[src/rtl/io_port_pkg.sv]
// ============================================================================
// Module      : io_port_pkg
// Description : Shared constants and helpers for the CPU accumulator I/O port:
//               default bus width and FIFO depths, the byte driven on the read
//               buses while a FIFO is empty, and the occupancy-count width
//               helper.
// Ports       : none (package)
// Config      : none
// Revision    : 1.0 - initial release
// ============================================================================
`default_nettype none

package io_port_pkg;

   localparam int DEF_DATA_W    = 8;
   localparam int DEF_IN_DEPTH  = 4;
   localparam int DEF_OUT_DEPTH = 4;

   // Value presented on aib_o / out_data_o whenever the backing FIFO is empty
   localparam logic [DEF_DATA_W-1:0] EMPTY_DATA = 8'h00;

   // An occupancy counter must represent 0..depth inclusive
   function automatic int cnt_width(input int depth);
      return $clog2(depth + 1);
   endfunction

endpackage

`default_nettype wire

[src/rtl/cpu_io_port_sync_fifo.sv]
// ============================================================================
// Module      : sync_fifo
// Description : Single-clock first-word-fall-through FIFO. The head entry is
//               visible combinationally on o_head (EMPTY_DATA when empty).
//               A push while full is taken only if a pop happens on the same
//               edge; pops while empty are ignored.
// Ports       : clk, rst (async, active-high)
//               i_push, i_data  - write side
//               i_pop           - read side
//               o_head          - current head (zero-latency)
//               o_count         - occupancy 0..DEPTH
//               o_full, o_empty - status
// Config      : WIDTH, DEPTH (DEPTH a power of 2, >= 2)
// Revision    : 1.0 - initial release
// ============================================================================
`default_nettype none

module sync_fifo
   import io_port_pkg::*;
#(
   parameter int WIDTH = DEF_DATA_W,
   parameter int DEPTH = DEF_IN_DEPTH
) (
   input  logic                        clk,
   input  logic                        rst,
   input  logic                        i_push,
   input  logic [WIDTH-1:0]            i_data,
   input  logic                        i_pop,
   output logic [WIDTH-1:0]            o_head,
   output logic [cnt_width(DEPTH)-1:0] o_count,
   output logic                        o_full,
   output logic                        o_empty
);

   localparam int c_PTR_W = $clog2(DEPTH);
   localparam int c_CNT_W = cnt_width(DEPTH);

   logic [WIDTH-1:0]   r_mem [DEPTH];
   logic [c_PTR_W-1:0] r_wr_ptr;
   logic [c_PTR_W-1:0] r_rd_ptr;
   logic [c_CNT_W-1:0] r_count;
   logic               w_push;
   logic               w_pop;

   assign o_full  = (r_count == c_CNT_W'(DEPTH));
   assign o_empty = (r_count == '0);
   assign o_count = r_count;
   assign o_head  = o_empty ? WIDTH'(EMPTY_DATA) : r_mem[r_rd_ptr];

   assign w_pop  = i_pop & ~o_empty;
   // When full the write slot equals the read slot; it is free only if the
   // head leaves on this same edge.
   assign w_push = i_push & (~o_full | w_pop);

   // Pointers wrap naturally because DEPTH is a power of 2
   always_ff @(posedge clk or posedge rst) begin
      if (rst) begin
         r_wr_ptr <= '0;
         r_rd_ptr <= '0;
         r_count  <= '0;
      end else begin
         if (w_push) r_wr_ptr <= r_wr_ptr + c_PTR_W'(1);
         if (w_pop)  r_rd_ptr <= r_rd_ptr + c_PTR_W'(1);
         case ({w_push, w_pop})
            2'b10:   r_count <= r_count + c_CNT_W'(1);
            2'b01:   r_count <= r_count - c_CNT_W'(1);
            default: r_count <= r_count;
         endcase
      end
   end

   // Storage is not reset; stale contents are unreachable once pointers clear
   always_ff @(posedge clk) begin
      if (w_push) r_mem[r_wr_ptr] <= i_data;
   end

endmodule

`default_nettype wire

[src/rtl/cpu_io_port.sv]
// ============================================================================
// Module      : cpu_io_port
// Description : CPU-side responder for the accumulator INP/OUT interface.
//               External producer bytes are buffered in an input FIFO read by
//               INP (aib_o); OUT writes (aob_i) are buffered in an output FIFO
//               drained by an external consumer. CPU accesses never stall:
//               dropped OUT writes set ovf_o, INP reads of an empty FIFO set
//               unf_o (both sticky, cleared by clr_i; a set wins over clear).
// Ports       : clk_i, rst_i (async, active-high)
//               inp_stb_i, aib_o          - CPU INP strobe / input bus
//               out_stb_i, aob_i          - CPU OUT strobe / accumulator
//               in_data_i, in_valid_i, in_ready_o    - external producer
//               out_data_o, out_valid_o, out_ready_i - external consumer
//               in_count_o, out_count_o   - FIFO occupancies
//               ovf_o, unf_o, clr_i       - sticky error flags and clear
//               loop_i                    - loopback select (option only)
// Config      : DATA_W, IN_DEPTH, OUT_DEPTH
//               IO_PORT_LOOPBACK_EN - adds loop_i; while high OUT writes go
//               into the input FIFO and the external producer is blocked.
// Revision    : 1.0 - initial release
// ============================================================================
`default_nettype none

module cpu_io_port
   import io_port_pkg::*;
#(
   parameter int DATA_W    = DEF_DATA_W,
   parameter int IN_DEPTH  = DEF_IN_DEPTH,
   parameter int OUT_DEPTH = DEF_OUT_DEPTH
) (
   input  logic                            clk_i,
   input  logic                            rst_i,
   input  logic                            inp_stb_i,
   output logic [DATA_W-1:0]               aib_o,
   input  logic                            out_stb_i,
   input  logic [DATA_W-1:0]               aob_i,
   input  logic [DATA_W-1:0]               in_data_i,
   input  logic                            in_valid_i,
   output logic                            in_ready_o,
   output logic [DATA_W-1:0]               out_data_o,
   output logic                            out_valid_o,
   input  logic                            out_ready_i,
   output logic [cnt_width(IN_DEPTH)-1:0]  in_count_o,
   output logic [cnt_width(OUT_DEPTH)-1:0] out_count_o,
   output logic                            ovf_o,
   output logic                            unf_o,
   input  logic                            clr_i
`ifdef IO_PORT_LOOPBACK_EN
   ,
   input  logic                            loop_i
`endif
);

   logic              w_loop;
   logic              w_in_full;
   logic              w_in_empty;
   logic              w_in_push;
   logic              w_in_pop;
   logic [DATA_W-1:0] w_in_wdata;
   logic              w_out_full;
   logic              w_out_empty;
   logic              w_out_push;
   logic              w_out_pop;
   logic              w_ovf_set;
   logic              w_unf_set;
   logic              r_ovf;
   logic              r_unf;

`ifdef IO_PORT_LOOPBACK_EN
   assign w_loop = loop_i;
`else
   assign w_loop = 1'b0;
`endif

   // Input side: no pop bypass, so a full FIFO refuses pushes even when an
   // INP pops on the same edge. The loopback path obeys the same rule.
   assign in_ready_o = ~w_in_full & ~w_loop;
   assign w_in_pop   = inp_stb_i & ~w_in_empty;
   assign w_in_push  = w_loop ? (out_stb_i & ~w_in_full) : (in_valid_i & in_ready_o);
   assign w_in_wdata = w_loop ? aob_i : in_data_i;

   // Output side: a same-edge drain makes room for an OUT write
   assign out_valid_o = ~w_out_empty;
   assign w_out_pop   = out_ready_i & ~w_out_empty;
   assign w_out_push  = out_stb_i & ~w_loop & (~w_out_full | w_out_pop);

   assign w_ovf_set = out_stb_i & (w_loop ? w_in_full : ~w_out_push);
   assign w_unf_set = inp_stb_i & w_in_empty;

   sync_fifo #(
      .WIDTH (DATA_W),
      .DEPTH (IN_DEPTH)
   ) u_in_fifo (
      .clk     (clk_i),
      .rst     (rst_i),
      .i_push  (w_in_push),
      .i_data  (w_in_wdata),
      .i_pop   (w_in_pop),
      .o_head  (aib_o),
      .o_count (in_count_o),
      .o_full  (w_in_full),
      .o_empty (w_in_empty)
   );

   sync_fifo #(
      .WIDTH (DATA_W),
      .DEPTH (OUT_DEPTH)
   ) u_out_fifo (
      .clk     (clk_i),
      .rst     (rst_i),
      .i_push  (w_out_push),
      .i_data  (aob_i),
      .i_pop   (w_out_pop),
      .o_head  (out_data_o),
      .o_count (out_count_o),
      .o_full  (w_out_full),
      .o_empty (w_out_empty)
   );

   // Sticky flags: a new event outranks a clear on the same edge
   always_ff @(posedge clk_i or posedge rst_i) begin
      if (rst_i) begin
         r_ovf <= 1'b0;
         r_unf <= 1'b0;
      end else begin
         if (w_ovf_set)  r_ovf <= 1'b1;
         else if (clr_i) r_ovf <= 1'b0;
         if (w_unf_set)  r_unf <= 1'b1;
         else if (clr_i) r_unf <= 1'b0;
      end
   end

   assign ovf_o = r_ovf;
   assign unf_o = r_unf;

endmodule

`default_nettype wire

[config.mk]
export PLATFORM = asap7
export DESIGN_NAME = cpu_io_port
export DESIGN_NICKNAME = d
export VERILOG_FILES = /design/src/rtl/io_port_pkg.sv /design/src/rtl/cpu_io_port_sync_fifo.sv /design/src/rtl/cpu_io_port.sv
export SDC_FILE = /design/constraint.sdc
export NUM_CORES = 1
export LEC_CHECK = 0
export BUFFER_PORTS_ARGS = -buffer_cell BUFx4_ASAP7_75t_R
export CORE_MARGIN = 2
export CORE_UTILIZATION = 59
export CORNER = TC
export DETAILED_ROUTE_END_ITERATION = 7
export PLACE_DENSITY = 0.82
export SLEW_MARGIN = 20
export SYNTH_ARGS = -nofsm -noshare
export SYNTH_HDL_FRONTEND = slang
export SYNTH_SLANG_ARGS = --single-unit
[constraint.sdc]
# times in ps, capacitances in fF
create_clock -name clk_i -period 265 [get_ports clk_i]
set_input_delay 39.75 -clock clk_i [delete_from_list [all_inputs] [get_ports clk_i]]
set_output_delay 39.75 -clock clk_i [all_outputs]
set_load 3 [all_outputs]
Word-level counts from Yosys, hierarchy flattened
Memories as Yosys holds them, arrays and structs flattened.
Cells that the tools add are included.
W data, S select, Z words.
{"block": "word_totals", "ff_bits": 16, "ramBits": 64, "inputBits": 23, "out_inout_bits": 26, "wordCells": 59, "n_memories": 2}
{"block": "op_classes", "add_sub_neg": 8, "eq_ne": 6, "mux": 11, "bitwise": 18, "n_reduce_logical": 6}
{"name": "u_in_fifo.r_mem", "words": 4, "word_bits": 8, "rd": 1, "rd_ports_with_merged_regs": 0, "write_ports": 1, "line": "cpu_io_port_sync_fifo.sv:38", "rtl": "logic [WIDTH-1:0] r_mem [DEPTH];"}
{"name": "u_out_fifo.r_mem", "words": 4, "word_bits": 8, "rd": 1, "rd_ports_with_merged_regs": 0, "write_ports": 1, "line": "cpu_io_port_sync_fifo.sv:38"}
{"cell": "$mux W8", "n": 2}
{"cell": "$pmux W3 S2", "n": 2}
{"cell": "$and A1 B1 Y1", "n": 10}
{"cell": "$add A2 B1 Y2 const B", "n": 4}
{"cell": "$reduce_bool A2 Y1", "n": 4}
{"cell": "$mux W1", "n": 7}
{"cell": "$add A3 B1 Y3 const B", "n": 2}
{"cell": "$eq A3 B3 Y1 const B", "n": 2}
{"cell": "$logic_not A3 Y1", "n": 2}
{"cell": "$sub A3 B1 Y3 const B", "n": 2}
{"cell": "$not A1 Y1", "n": 5}
{"cell": "$eq A2 B1 Y1 const B", "n": 2}
{"cell": "$eq A2 B2 Y1 const B", "n": 2}
{"cell": "$or A1 B1 Y1", "n": 3}

Longest topological paths before layout
Gate-level depths: netlist (run 1).
{"block": "depth", "word_depth": 8, "ltp_mapped": 7, "mapped_depth_nobuf": 4}

Cells and area by module
A second synthesis (run 1) with hierarchy kept.
{"block": "hier_totals", "hier_cells": 461, "hier_area_um2": 59.209}
{"module": "sync_fifo", "instances": 2, "cells_each": 221, "area_each_um2": 28.635, "seq_area_each_um2": 11.985}
{"module": "cpu_io_port", "instances": 1, "cells_each": 19, "area_each_um2": 1.939, "seq_area_each_um2": 0.758}

Least setup slack after synthesis (run 1)
Ideal clock, no wire load.
{"block": "synth_path", "path_kind": "register to register", "start": "register u_out_fifo.r_count[1], in the netlist u_out_fifo.o_count[1]", "end": "register u_out_fifo.r_wr_ptr[1]", "setup_ps": 18.9, "t_arrival_ps": 214.3, "required_time_ps": 246.1, "slack_ps": 31.8, "path_stages_with_launch": 6, "n_path_buf": 1, "period_less_slack_ps": 233.2, "path_cell_list": "DFFASRHQNx1 -> INVx3 -> OR4x1 -> BUFx6f -> AND3x1 -> XNOR2x2"}
{"block": "synth_between", "elab_chain_cells": 6, "word_cells_on_any_way": 10, "classes_between": "1 x eq/ne; 8 x bitwise; 1 x reduce/logical"}
{"element": "from (decl)", "line": "cpu_io_port_sync_fifo.sv:41", "rtl": "logic [c_CNT_W-1:0] r_count;"}
{"element": "from (signal assigned)", "line": "cpu_io_port_sync_fifo.sv:65", "rtl": "2'b10: r_count <= r_count + c_CNT_W'(1);"}
{"element": "from (signal assigned)", "line": "cpu_io_port_sync_fifo.sv:66", "rtl": "2'b01: r_count <= r_count - c_CNT_W'(1);"}
{"element": "from (signal assigned)", "line": "cpu_io_port_sync_fifo.sv:67", "rtl": "default: r_count <= r_count;"}
{"element": "$logic_not A3 Y1", "line": "cpu_io_port_sync_fifo.sv:46", "rtl": "assign o_empty = (r_count == '0);"}
{"element": "$not A1 Y1", "line": "cpu_io_port_sync_fifo.sv:50, cpu_io_port.sv:84"}
{"element": "$and A1 B1 Y1", "line": "cpu_io_port.sv:84", "rtl": "assign w_out_pop = out_ready_i & ~w_out_empty;"}
{"element": "$or A1 B1 Y1 / $and A1 B1 Y1 (equally long branches)", "line": "cpu_io_port.sv:85, cpu_io_port_sync_fifo.sv:50"}
{"element": "$and A1 B1 Y1 / $or A1 B1 Y1 (equally long branches)", "line": "cpu_io_port.sv:85, cpu_io_port_sync_fifo.sv:53"}
{"element": "$and A1 B1 Y1 *", "line": "cpu_io_port_sync_fifo.sv:53", "rtl": "assign w_push = i_push & (~o_full | w_pop);"}
{"element": "to (signal assigned)", "line": "cpu_io_port_sync_fifo.sv:62", "rtl": "if (w_push) r_wr_ptr <= r_wr_ptr + c_PTR_W'(1);"}
{"element": "to (decl)", "line": "cpu_io_port_sync_fifo.sv:39", "rtl": "logic [c_PTR_W-1:0] r_wr_ptr;"}
Every way passes the cells marked *; elsewhere a longest branch is shown, timed or not.
A chain may end at the register's enable or synchronous reset.

Final worst setup path (run 1)
{"block": "layout_path", "start": "register u_in_fifo.r_rd_ptr[0]", "end": "output port aib_o[2]"}
{"block": "layout_between", "elab_chain_cells": 2}
{"element": "from (decl)", "line": "cpu_io_port_sync_fifo.sv:40", "rtl": "logic [c_PTR_W-1:0] r_rd_ptr;"}
{"element": "from (signal assigned)", "line": "cpu_io_port_sync_fifo.sv:63", "rtl": "if (w_pop) r_rd_ptr <= r_rd_ptr + c_PTR_W'(1);"}
{"element": "$mem_v2 Z4 W8"}
{"element": "$mux W8", "line": "cpu_io_port_sync_fifo.sv:48", "rtl": "assign o_head = o_empty ? WIDTH'(EMPTY_DATA) : r_mem[r_rd_ptr];"}
{"element": "to (decl)", "line": "cpu_io_port.sv:34", "rtl": "output logic [DATA_W-1:0] aib_o,"}
No other way between the ends.

==> metrics.md, run 1 <==
| Metric | Value |
|---|---|
| Status | complete, but fails checks |
| Failing checks | setup timing |
| RSZ-0062 raised after global routing | yes |
| Iter 0 DRT Violations | 131 |
| Final ANT Viol Nets | 0 |
| Nature of the critical path endpoint | output port |
| N_diodes | 0 |
| Post-Layout Inst Area | 72.3 um^2 |
| Tcrit/Tclk final | 118% |
| #FFs+latches synth | 80 |
| Fill cells | 469 |
| Vias after detailed routing | 4,354 |
| Remaining Overflow, GRT | 0 |
| Critical Path Sink | aib_o[2] |
| Crit path DAT | 272 ps |
| Largest driver fanout on the critical path | 8 |
| Top-area cell type share of the netlist area | 32.1% |
| Largest net degree at the start of global routing | 34 |
| Worst path most repeated cell | BUFx6f |
| CTS Buf Count | 9 |
| Clock Latency Late Sink | 67 ps |
| Die footprint | 194 um^2 |
| CTS tree | done |
| Post-Syn Area per Cell | 0.129 um^2 |
| PD cells | 33,400 mW/mm^2 |
| Routed wire length | 1200 um |
| RD Place Congestion | 0.541 |
| Final hold viol count | 0 |
| Top cells by area, synth | DFFHQNx1 32%, DFFASRHQNx1 10%, NAND2x1 8.1%, OA21x2 7.4%, OA211x2 7.0% |
| DR DRC count | 0 |
| Post-DP HPWL | 778 um |
| Largest family of logic cells by synthesized area | compound AO/OA/AOI/OAI gates |
| Compound-Gate Fraction of Synth Area | 25.2% |
| Die Ht | 13.9 um |
| GRT Resource Usage Total | 7.26% |
| CTS Sinks | 80 |
| Seq/Total Area, Yosys | 42.5% |
| First-pass GRT wire length | 1870 um |
| Area grow syn2layout | 24.3% |
| Critical Path Start Type | flop |
| Layout cell share with drive strength beyond 1 | 42.9% |
| Simple-Gate Fraction of Synth Area | 20.4% |
| Terminus of the critical flop-to-flop path | u_out_fifo.r_wr_ptr[1] |
| Core Region | 95.5 um^2 |
| Adder-Cell Fraction of Synth Area | 0% |
| Hold Path Class | input port to flop |
| Drt via density | 6.97 |
| Cell count after synthesis | 451 |
| Reg2Reg Depth | 6 |
| Clock buffer depth | 2 |
| VDD IR max | 12.8 mV |
| H-tree Lvls | 3 |
| WL/cell | 1.93 um |
| # rows | 36 |
| Io pins | 49 |
| Tmin final | 312 ps |
| Drt first pass iters | 4 |
| Die X | 13.9 um |
| Yosys cell types | 35 |
| XOR/XNOR Fraction of Synth Area | 2.48% |
| CP Cell Sequence | BUFx3 -> BUFx6f -> NAND2x1 -> OA211x2 -> OA21x2 -> BUFx6f |
| Reg-to-reg startpoint | u_out_fifo.o_count[0] |
| Actual slew at the worst max-slew pin | 146 ps |
| Total negative slack | -705 ps |
| Worst setup path startpoint | u_in_fifo.r_rd_ptr[0] |
| Worst R2R Setup Slack | 6 ps |
| Worst clock skew | 7.56 ps |
| # port buffers | 48 |
| Yosys warns | 1 |
| Relative slew slack | 54.4% |
| Final setup fails | 16 |
| Setup WS post-layout | -46.7 ps |
| Clk pin slew, worst setup/hold paths | 37 ps |
| Initial Util | 60.9% |
| Max-slew violations | 0 |
| Vias in the first global route | 3,934 |
| Yosys top cell by area | DFFHQNx1 |
| Worst path max stage delay | 67 ps |
| Critical-path top delay cell | DFFASRHQNx1 |
| Required @ worst endpoint | 225 ps |
| Dpl cell area | 64.7 um^2 |
| Hold WS | 7.22 ps |
| Root buf cell | BUFx2 |
| Fmax | 3.21 GHz |
| LEAKAGE | 62.4 nW |
| Type of the worst setup path | flop to output port |
| Final nets | 571 |
| Maxcap violations | 0 |
| Netlist Area Pre-Place | 58.2 um^2 |
[cells in the mapped netlist]
library cell,count
AO32x1,1
OR3x1,16
AND3x1,36
OA211x2,35
XOR2x2,1
NAND2x2,2
OAI21x1,4
AO21x1,32
DFFASRHQNx1,16
OR4x1,1
AO211x2,1
BUFx3,5
TIEHIx1,1
NOR2x1,12
INVx5,1
BUFx12f,1
NOR2x2,1
BUFx6f,3
AND4x1,2
OAI22x1,1
AND2x2,4
BUFx2,20
DFFHQNx1,64
NAND2x1,54
OR2x2,1
INVx3,1
INVx2,2
AOI21x1,11
XNOR2x2,8
OA21x2,42
OR5x1,2
BUFx4f,1
INVx1,56
AO21x2,12
AND5x1,1
[how the worst min path moves through the flow]
stage,start,end,slack (ps),depth (start not counted)
after global placement,ovf_o,ovf_o,57,1
after global routing,out_ready_i,u_out_fifo.r_rd_ptr[0],4,3
after detailed placement,ovf_o,ovf_o,58,1
after CTS,aob_i[4],u_out_fifo.r_mem[2][4],0.2,2
after floorplan,clr_i,unf_o,34,1
final,out_ready_i,u_out_fifo.r_rd_ptr[0],7,3
[state kept, by name, summed over array words and instances (netlist names)]
signal / count
u_in_fifo.r_rd_ptr: 2
u_in_fifo.r_mem: 32
u_out_fifo.r_mem: 32
u_out_fifo.r_wr_ptr: 2
u_out_fifo.r_rd_ptr: 2
ovf_o: 1
u_in_fifo.r_wr_ptr: 2
u_out_fifo.o_count: 3
unf_o: 1
u_in_fifo.o_count: 3
[through the flow]
stage,utilization [%],instances,power (mW),setup slack (ps)
2_1_floorplan,-,466,1.68,31.8
3_3_place_gp,67.7,572,1.91,22.2
3_5_place_dp,67.7,572,1.93,19.6
4_1_cts,73.8,616,2.33,-44.9
5_1_grt,75.7,625,2.49,-57.2
6_report,75.7,625,2.42,-46.7
[per-layer routing]
| layer | track usage [%] | vias to the layer above | wire length [um] |
|---|---|---|---|
| M4 | 2.03 | 38 | 127 |
| M2 | 16.2 | 2351 | 451 |
| M7 | 0 | - | 0 |
| M5 | 2.49 | 0 | 35 |
| M3 | 14.6 | 275 | 590 |
| M6 | 0 | 0 | 0 |
| M1 | - | 1690 | - |
[area by class of cell]
cell class | count | area [um^2] | share of cell area (%)
Sequential cell | 80 | 24.7 | 34.2
Clock inverter | 1 | 0.0729 | 0.101
Tie cell | 16 | 0.700 | 0.968
Multi-Input combinational cell | 281 | 28.5 | 39.4
Clock buffer | 15 | 2.32 | 3.21
Tap cell | 72 | 2.10 | 2.90
Timing Repair Buffer | 100 | 11.2 | 15.4
Inverter | 60 | 2.76 | 3.81
[placed cells by master, fill, tap and decap left out, types with 2 or more instances in the layout]
cell / count
AO21x2: 12
NOR2x1: 12
AOI21x1: 11
OR3x1: 15
AO21x1: 32
TIEHIx1: 16
AND3x1: 36
OR5x1: 2
BUFx24: 3
NAND2x2: 9
BUFx12f: 4
BUFx4: 31
OR3x2: 2
INVx3: 3
INVx1: 56
OAI21x1: 4
OA211x2: 35
BUFx3: 21
BUFx10: 3
NAND2x1: 47
DFFASRHQNx1: 16
XNOR2x2: 8
AND2x2: 4
OA21x2: 42
BUFx6f: 22
DFFHQNx1: 64
BUFx2: 30
[repair_timing]
item	CTS	global route
endpoints found under the hold margin	30	2
resized for setup	35	31
gates cloned	4	4
hold buffers	17	2
endpoints found under the setup margin	18	36
pin swaps	6	17
setup buffers	7	3
[critical path: cells and delay by family, from the launching register on]
family                 cells  cell delay, ps
flip-flops                 1              67
AO/OA/AOI/OAI              2              61
AND/OR/NAND/NOR            1              10
buffers and inverters      3              68
[cell families after synthesis]
group | count (synthesis)
compound gates | 139
simple gates | 132
buf+inv | 90
flops | 80
xor+xnor | 9
other cells | 1
[power breakdown]
group	internal, mW	switching, mW	leakage (nW)
registers	0.658	0.119	17.4
clock network	0.170	0.126	3.28
logic	0.755	0.587	41.7
Note: power is estimated with default switching activity, not from simulation.
==> inputs of run 2 (changes only) <==
Settings changed: CELL_PAD_IN_SITES_DETAIL_PLACEMENT set to 0, CELL_PAD_IN_SITES_GLOBAL_PLACEMENT set to 2, CORE_UTILIZATION 59 to 39, PLACE_DENSITY 0.82 to unset, PLACE_DENSITY_LB_ADDON set to 0.1.
==> run 2 against run 1 <==
The run still ends with setup timing unresolved; die area grew 35%; design area shrank 2.1%; largest power group unchanged; power shrank 4.0%; count of clock-buffer cells in the layout is the same; non-clock buffer count shrank 15; wire length grew 4.5%; global-route usage shrank 1.6 points; flip-flop and latch count is the same.
==> metrics.md, run 2 (synthesis gave the netlist of run 1 again) <==
| Metric | Value |
|---|---|
| Type of the worst setup path | flop to output port |
| Most common cell after layout, fill and taps aside | DFFHQNx1 |
| Final ANT Viol Nets | 0 (unchanged) |
| Setup WS post-layout | -46.2 ps (+0.483 ps) |
| Hold Path Class | input port to flop |
| # port buffers | 48 (unchanged) |
| Biggest regs | u_in_fifo.r_mem (32), u_out_fifo.r_mem (32) |
| Final nets | 556 (-2.6%) |
| Layout Cells excl Fill | 626 (+0.16%) |
| Relative slew slack | 51.8% (-2.6 points) |
| Final hold viol count | 0 (unchanged) |
| Area of the multi-input gates | 28.4 um^2 (-0.26%) |
| Status | complete, but fails checks |
| Largest net degree at the start of global routing | 33 (-2.9%) |
| Io pins | 49 (unchanged) |
| Area grow syn2layout | 21.8% |
| Largest driver fanout on the critical path | 8 (unchanged) |
| Worst clock skew | 3.66 ps (-3.90 ps) |
| Vias in the first global route | 3,753 (-4.6%) |
| Initial Util | 40.3% (-21 points) |
| Critical Path Start Type | flop |
| Die footprint | 263 um^2 (+35%) |
| Routed wl M3 | 552 um (-6.4%) |
| M4 WL post-DR | 105 um (-17%) |
| PD cells | 32,700 mW/mm^2 (-2.0%) |
| LEAKAGE | 59.9 nW (-4.0%) |
| Vias after detailed routing | 4,185 (-3.9%) |
| VDD IR max | 5.34 mV (-58%) |
| DR DRC count | 0 (unchanged) |
| Final setup fails | 17 (+1) |
| Worst setup path startpoint | u_out_fifo.r_rd_ptr[0] |
| Final Core Density | 49.1% (-27 points) |
| N_diodes | 0 (unchanged) |
| Tmin final | 311 ps (-0.483 ps) |
| Max-slew violations | 0 (unchanged) |
| Sequential Area | 24.7 um^2 (unchanged) |
| Placed Cells | 588 (+2.8%) |
| Failing checks | setup timing |
| Fmax | 3.21 GHz (+0.16%) |
| Die X | 16.2 um (+16%) |
| Core Region | 144 um^2 (+51%) |
| CTS Sinks | 80 (unchanged) |
| Iter 0 DRT Violations | 55 (-58%) |
| Remaining Overflow, GRT | 0 (unchanged) |
| RD Place Congestion | 0.521 (-3.7%) |
| CTS Buf Count | 9 (unchanged) |
| Die Ht | 16.2 um (+16%) |
| # rows | 44 (+22%) |
| Clock buffer depth | 2 (unchanged) |
| Routed wire length | 1260 um (+4.5%) |
| Maxcap violations | 0 (unchanged) |
| CTS tree | done |
| Actual slew at the worst max-slew pin | 154 ps (+8.17 ps) |
| Reg-to-reg startpoint | u_out_fifo.o_count[0] |
| M2 Wirelength | 558 um (+24%) |
| WL/cell | 2.01 um (+4.3%) |
| Clk pin slew, worst setup/hold paths | 25 ps (-11 ps) |
| Tcrit/Tclk final | 117% (-0.18 points) |
| First-pass GRT wire length | 1910 um (+2.2%) |
| GRT Resource Usage Total | 5.69% (-1.6 points) |
| Crit path DAT | 271 ps (about the same) |
| Clock Latency Late Sink | 64 ps (-3 ps) |
| Drt via density | 6.69 (-4.0%) |
| Required @ worst endpoint | 225 ps (about the same) |
| Post-DP HPWL | 815 um (+4.7%) |
| Most frequent cells in the layout | 64 x DFFHQNx1, 55 x INVx1, 48 x NAND2x1 |
| H-tree Lvls | 3 (unchanged) |
| Root buf cell | BUFx4 |
| Drt first pass iters | 2 (-2) |
| RSZ-0062 raised after global routing | yes |
| Fill cells | 776 (+65%) |
| Hold path start | in_data_i[4] |
| Layout cell share with drive strength beyond 1 | 41.1% (-1.8 points) |
| Nature of the critical path endpoint | output port |
[run 2: cell count changes in the layout (fill, tap and decap cells not counted), sizes merged]
cell,delta
BUF,-15
[run 2: repair_timing]
item / 4_1_cts / 5_1_grt
resized for setup: 33 / 20
cloned: 4 / 3
hold endpoints to repair: 2 / 4
hold buffers: 1 / 3
setup buffers: 6 / 5
setup endpoints to repair: 17 / 35
pin swaps: 2 / 9
[run 2: layout make-up]
type	instances	area share (%)
Multi-Input combinational cell	281	40.1
Sequential cell	80	34.9
Tie cell	16	0.988
Inverter	60	3.91
Tap cell	88	3.62
Timing Repair Buffer	85	14.0
Clock inverter	1	0.103
Clock buffer	15	2.35
[run 2: worst paths after layout]
path                            cells after the start                endpoint  slack, ps
worst min register to register                      1                   unf_o         56
worst min-delay path                                2   u_in_fifo.r_mem[3][4]          4
worst max register to register                      6  u_out_fifo.r_wr_ptr[1]          7
worst max-delay path                                6           out_data_o[7]        -46
min in group asynchronous                           2                   unf_o         14
max in group asynchronous                           2   u_in_fifo.r_rd_ptr[1]        223
[run 2: stage by stage]
stage,hold slack (ps),setup WS (ps),total power [mW],TNS (ps),instance area [um^2]
3_3_place_gp,56.9,19.9,1.93,0,65.1
3_5_place_dp,57.0,17.3,1.93,0,65.1
2_1_floorplan,34.5,31.8,1.68,0,58.8
5_1_grt,-0.0213,-55.2,2.41,-823,70.8
4_1_cts,1.09,-51.4,2.28,-714,69.1
6_report,4.31,-46.2,2.32,-659,70.8
[run 2: worst max-delay path, cell delays in order, from the launching register on]
cell and delay [ps]:
DFFASRHQNx1 61, BUFx6f 24, BUFx12f 19, NAND2x1 9
OA211x2 37, OA21x2 25, BUFx4 28
[run 2: power by group]
part	internal, mW	switching, mW
Clock	0.109	0.122
Sequential	0.660	0.117
Combinational	0.732	0.577
Total	1.50	0.816
[run 2: layer usage]
metal	vias to the layer above	part of all wire [%]	global-route usage, %
M1	1660	-	-
M6	0	0	0
M4	37	8.3	2.15
M5	0	3.3	2.00
M2	2293	44	13.4
M3	195	44	10.3
M7	-	0	0
==> inputs of run 3 (changes only) <==
--- a/constraint.sdc
+++ b/constraint.sdc
@@ -3,3 +3,3 @@
 set_input_delay 39.75 -clock clk_i [delete_from_list [all_inputs] [get_ports clk_i]]
 set_output_delay 39.75 -clock clk_i [all_outputs]
-set_load 3 [all_outputs]
+set_load 2 [all_outputs]
==> run 3 against run 2 <==
The flow still finishes with violations (setup timing); critical path type unchanged; power fell by 4.5%; register-to-register slack improved by 5 ps; non-clock buffer count decreased by 5; sequential share of layout area rose by 0.66 points; design area shrank 1.9%; largest power group unchanged; first-iteration DRC count is 78% higher; flip-flop and latch count stayed put; via count fell by 1.0%; worst setup slack worse by 2.4 ps; largest cell class unchanged.
==> metrics.md, run 3 (synthesis gave the netlist of run 1 again) <==
| Metric | Value |
|---|---|
| Status | complete, but fails checks |
| Failing checks | setup timing |
| Biggest regs | u_in_fifo.r_mem (32), u_out_fifo.r_mem (32) |
| Layout cell share with drive strength beyond 1 | 39.7% (-1.4 points) |
| Internal | 1.46 mW (-3.1%) |
| Hold depth | 2 (unchanged) |
| Crit path max-delay family | flip-flops |
| Clock buffer depth | 2 (unchanged) |
| Area grow syn2layout | 19.5% |
| Tmin final | 314 ps (+2.42 ps) |
| Hold endpoint | u_out_fifo.r_mem[2][2] |
| CTS Sinks | 80 (unchanged) |
| Largest driver fanout on the critical path | 32 (+24) |
| CTS tree | done |
| Hold Path Class | input port to flop |
| Die X | 16.2 um (unchanged) |
| Worst clock skew | 3.72 ps (+0.0581 ps) |
| Hold path start | aob_i[2] |
| Crit path DAT | 274 ps (+2 ps) |
| Total negative slack | -662 ps (-3.46 ps) |
| LEAKAGE | 58.0 nW (-3.2%) |
| Tcrit/Tclk final | 118% (+0.91 points) |
| VDD IR max | 5.25 mV (-1.5%) |
| Sw frac | 34.2% (-0.99 points) |
| Most frequent cells in the layout | 64 x DFFHQNx1, 56 x INVx1, 52 x NAND2x1 |
| Io pins | 49 (unchanged) |
| Maxcap violations | 0 (unchanged) |
| WL/cell | 2.00 um (-0.48%) |
| Clock Latency Late Sink | 63 ps (about the same) |
| Worst R2R Setup Slack | 12 ps (+5 ps) |
| Core Region | 144 um^2 (unchanged) |
| Psw | 758 uW (-7.2%) |
| Initial Util | 40.3% (unchanged) |
| Required @ worst endpoint | 225 ps (about the same) |
| Max-slew violations | 0 (unchanged) |
| Final nets | 551 (-0.90%) |
| Worst path max stage delay | 66 ps (+4 ps) |
| DR DRC count | 0 (unchanged) |
| PD cells | 31,900 mW/mm^2 (-2.7%) |
| Fmax | 3.19 GHz (-0.77%) |
| GRT Resource Usage Total | 5.66% (-0.027 points) |
| Nature of the critical path endpoint | output port |
| Placed Cells | 587 (-0.17%) |
| H-tree Lvls | 3 (unchanged) |
| CP Cell Sequence | BUFx10 -> NAND2x1 -> OA211x2 -> OA21x2 -> BUFx4 |
| Drt via density | 6.68 (about the same) |
| Die Ht | 16.2 um (unchanged) |
| Final hold viol count | 0 (unchanged) |
| Combinational share of power | 55.6% (-0.9 points) |
| Die footprint | 263 um^2 (unchanged) |
| Clock group share of total power | 9.5% (-0.5 points) |
| First-pass GRT wire length | 1910 um (-0.10%) |
| N_diodes | 0 (unchanged) |
| Relative slew slack | 56.5% (+4.6 points) |
| # rows | 44 (unchanged) |
| Drt first pass iters | 2 (unchanged) |
| Type of the worst setup path | flop to output port |
| Critical Path Start Type | flop |
| Remaining Overflow, GRT | 0 (unchanged) |
| Iter 0 DRT Violations | 98 (+78%) |
| Post-DP HPWL | 830 um (+1.8%) |
| Critical-path top delay cell | DFFASRHQNx1 |
| RSZ-0062 raised after global routing | yes |
| Crit path buf inv count | 2 (-1) |
| # port buffers | 48 (unchanged) |
| RD Place Congestion | 0.521 (about the same) |
| Vias in the first global route | 3,822 (+1.8%) |
| Setup WS post-layout | -48.6 ps (-2.42 ps) |
| Clk pin slew, worst setup/hold paths | 24 ps (-2 ps) |
| Layout Cells excl Fill | 620 (-0.96%) |
| Routed wire length | 1240 um (-1.4%) |
| Terminus of the critical flop-to-flop path | u_out_fifo.r_wr_ptr[1] |
| Actual slew at the worst max-slew pin | 139 ps (-14.8 ps) |
| Sequential cell fraction of total power | 34.9% (+1.4 points) |
| Final setup fails | 16 (-1) |
| Final ANT Viol Nets | 0 (unchanged) |
| Largest net degree at the start of global routing | 34 (+3.0%) |
| Final Core Density | 48.2% (-0.91 points) |
| Reg2Reg Depth | 6 (unchanged) |
| Reg-to-reg startpoint | u_out_fifo.o_count[1] |
| Tot Pwr | 2.21 mW (-4.5%) |
| CTS Buf Count | 9 (unchanged) |
| Root buf cell | BUFx4 |
| Most common cell after layout, fill and taps aside | DFFHQNx1 |
| Vias after detailed routing | 4,143 (-1.0%) |
==> run 3: cell types whose count changed in the layout (fill, tap and decap cells not counted), moves of 2 or more <==
cell,change
NAND2x1,+4
NAND2x2,-4
BUFx12f,-2
BUFx6f,-4
BUFx4,+3
==> run 3: metal layers <==
metal	GRT usage, %	vias to the layer above	wire length (um)
M7	0	-	0
M6	0	0	0
M5	2.06	0	41
M4	1.97	35	101
M3	10.5	179	555
M2	13.2	2280	542
M1	-	1649	-
==> run 3: cell type report <==
cell class | instances | area, um^2
Timing Repair Buffer | 80 | 9.08
Multi-Input combinational cell | 281 | 28.2
Fill cell | 798 | 74.8
Tap cell | 88 | 2.57
Tie cell | 16 | 0.700
Clock buffer | 15 | 1.49
Inverter | 60 | 2.76
Sequential cell | 80 | 24.7
==> run 3: metrics by stage <==
step | cell area, um^2 | hold WS (ps) | setup WS, ps
3_3_place_gp | 65.1 | 56.9 | 20.3
6_report | 69.5 | 5.05 | -48.6
2_1_floorplan | 58.8 | 34.5 | 33.7
4_1_cts | 67.7 | 0.972 | -49.1
5_1_grt | 69.5 | 0.837 | -59.7
3_5_place_dp | 65.1 | 56.8 | 18.1
==> run 3: repair_timing <==
| item | 4_1_cts | 5_1_grt |
|---|---|---|
| hold endpoints to repair | 2 | 2 |
| resized for setup | 7 | 31 |
| hold buffers | 1 | 1 |
| endpoints found under the setup margin | 18 | 46 |
| setup buffers | 8 | 3 |
| pin swaps | 2 | 7 |
| gates cloned | 1 | 4 |
==> run 3: worst max path at each step <==
| stage | startpoint | cells after the start | slack, ps | end |
|---|---|---|---|---|
| after floorplan | u_out_fifo.o_count[1] | 5 | 34 | u_out_fifo.r_wr_ptr[1] |
| after global placement | out_ready_i | 5 | 20 | u_out_fifo.r_mem[3][5] |
| after detailed placement | u_out_fifo.o_count[2] | 5 | 18 | u_out_fifo.r_mem[0][1] |
| after CTS | u_out_fifo.r_rd_ptr[0] | 5 | -49 | out_data_o[5] |
| after global routing | u_out_fifo.r_rd_ptr[0] | 5 | -60 | out_data_o[6] |
| final | u_out_fifo.r_rd_ptr[0] | 5 | -49 | out_data_o[6] |
==> run 3: power by group through the flow <==
stage	registers [mW]	logic, mW	clock network [mW]
floorplan	0.787	0.855	0
global placement	0.789	1.10	0
detailed placement	0.790	1.10	0
CTS	0.774	1.15	0.213
global route	0.783	1.30	0.225
finish	0.773	1.23	0.210
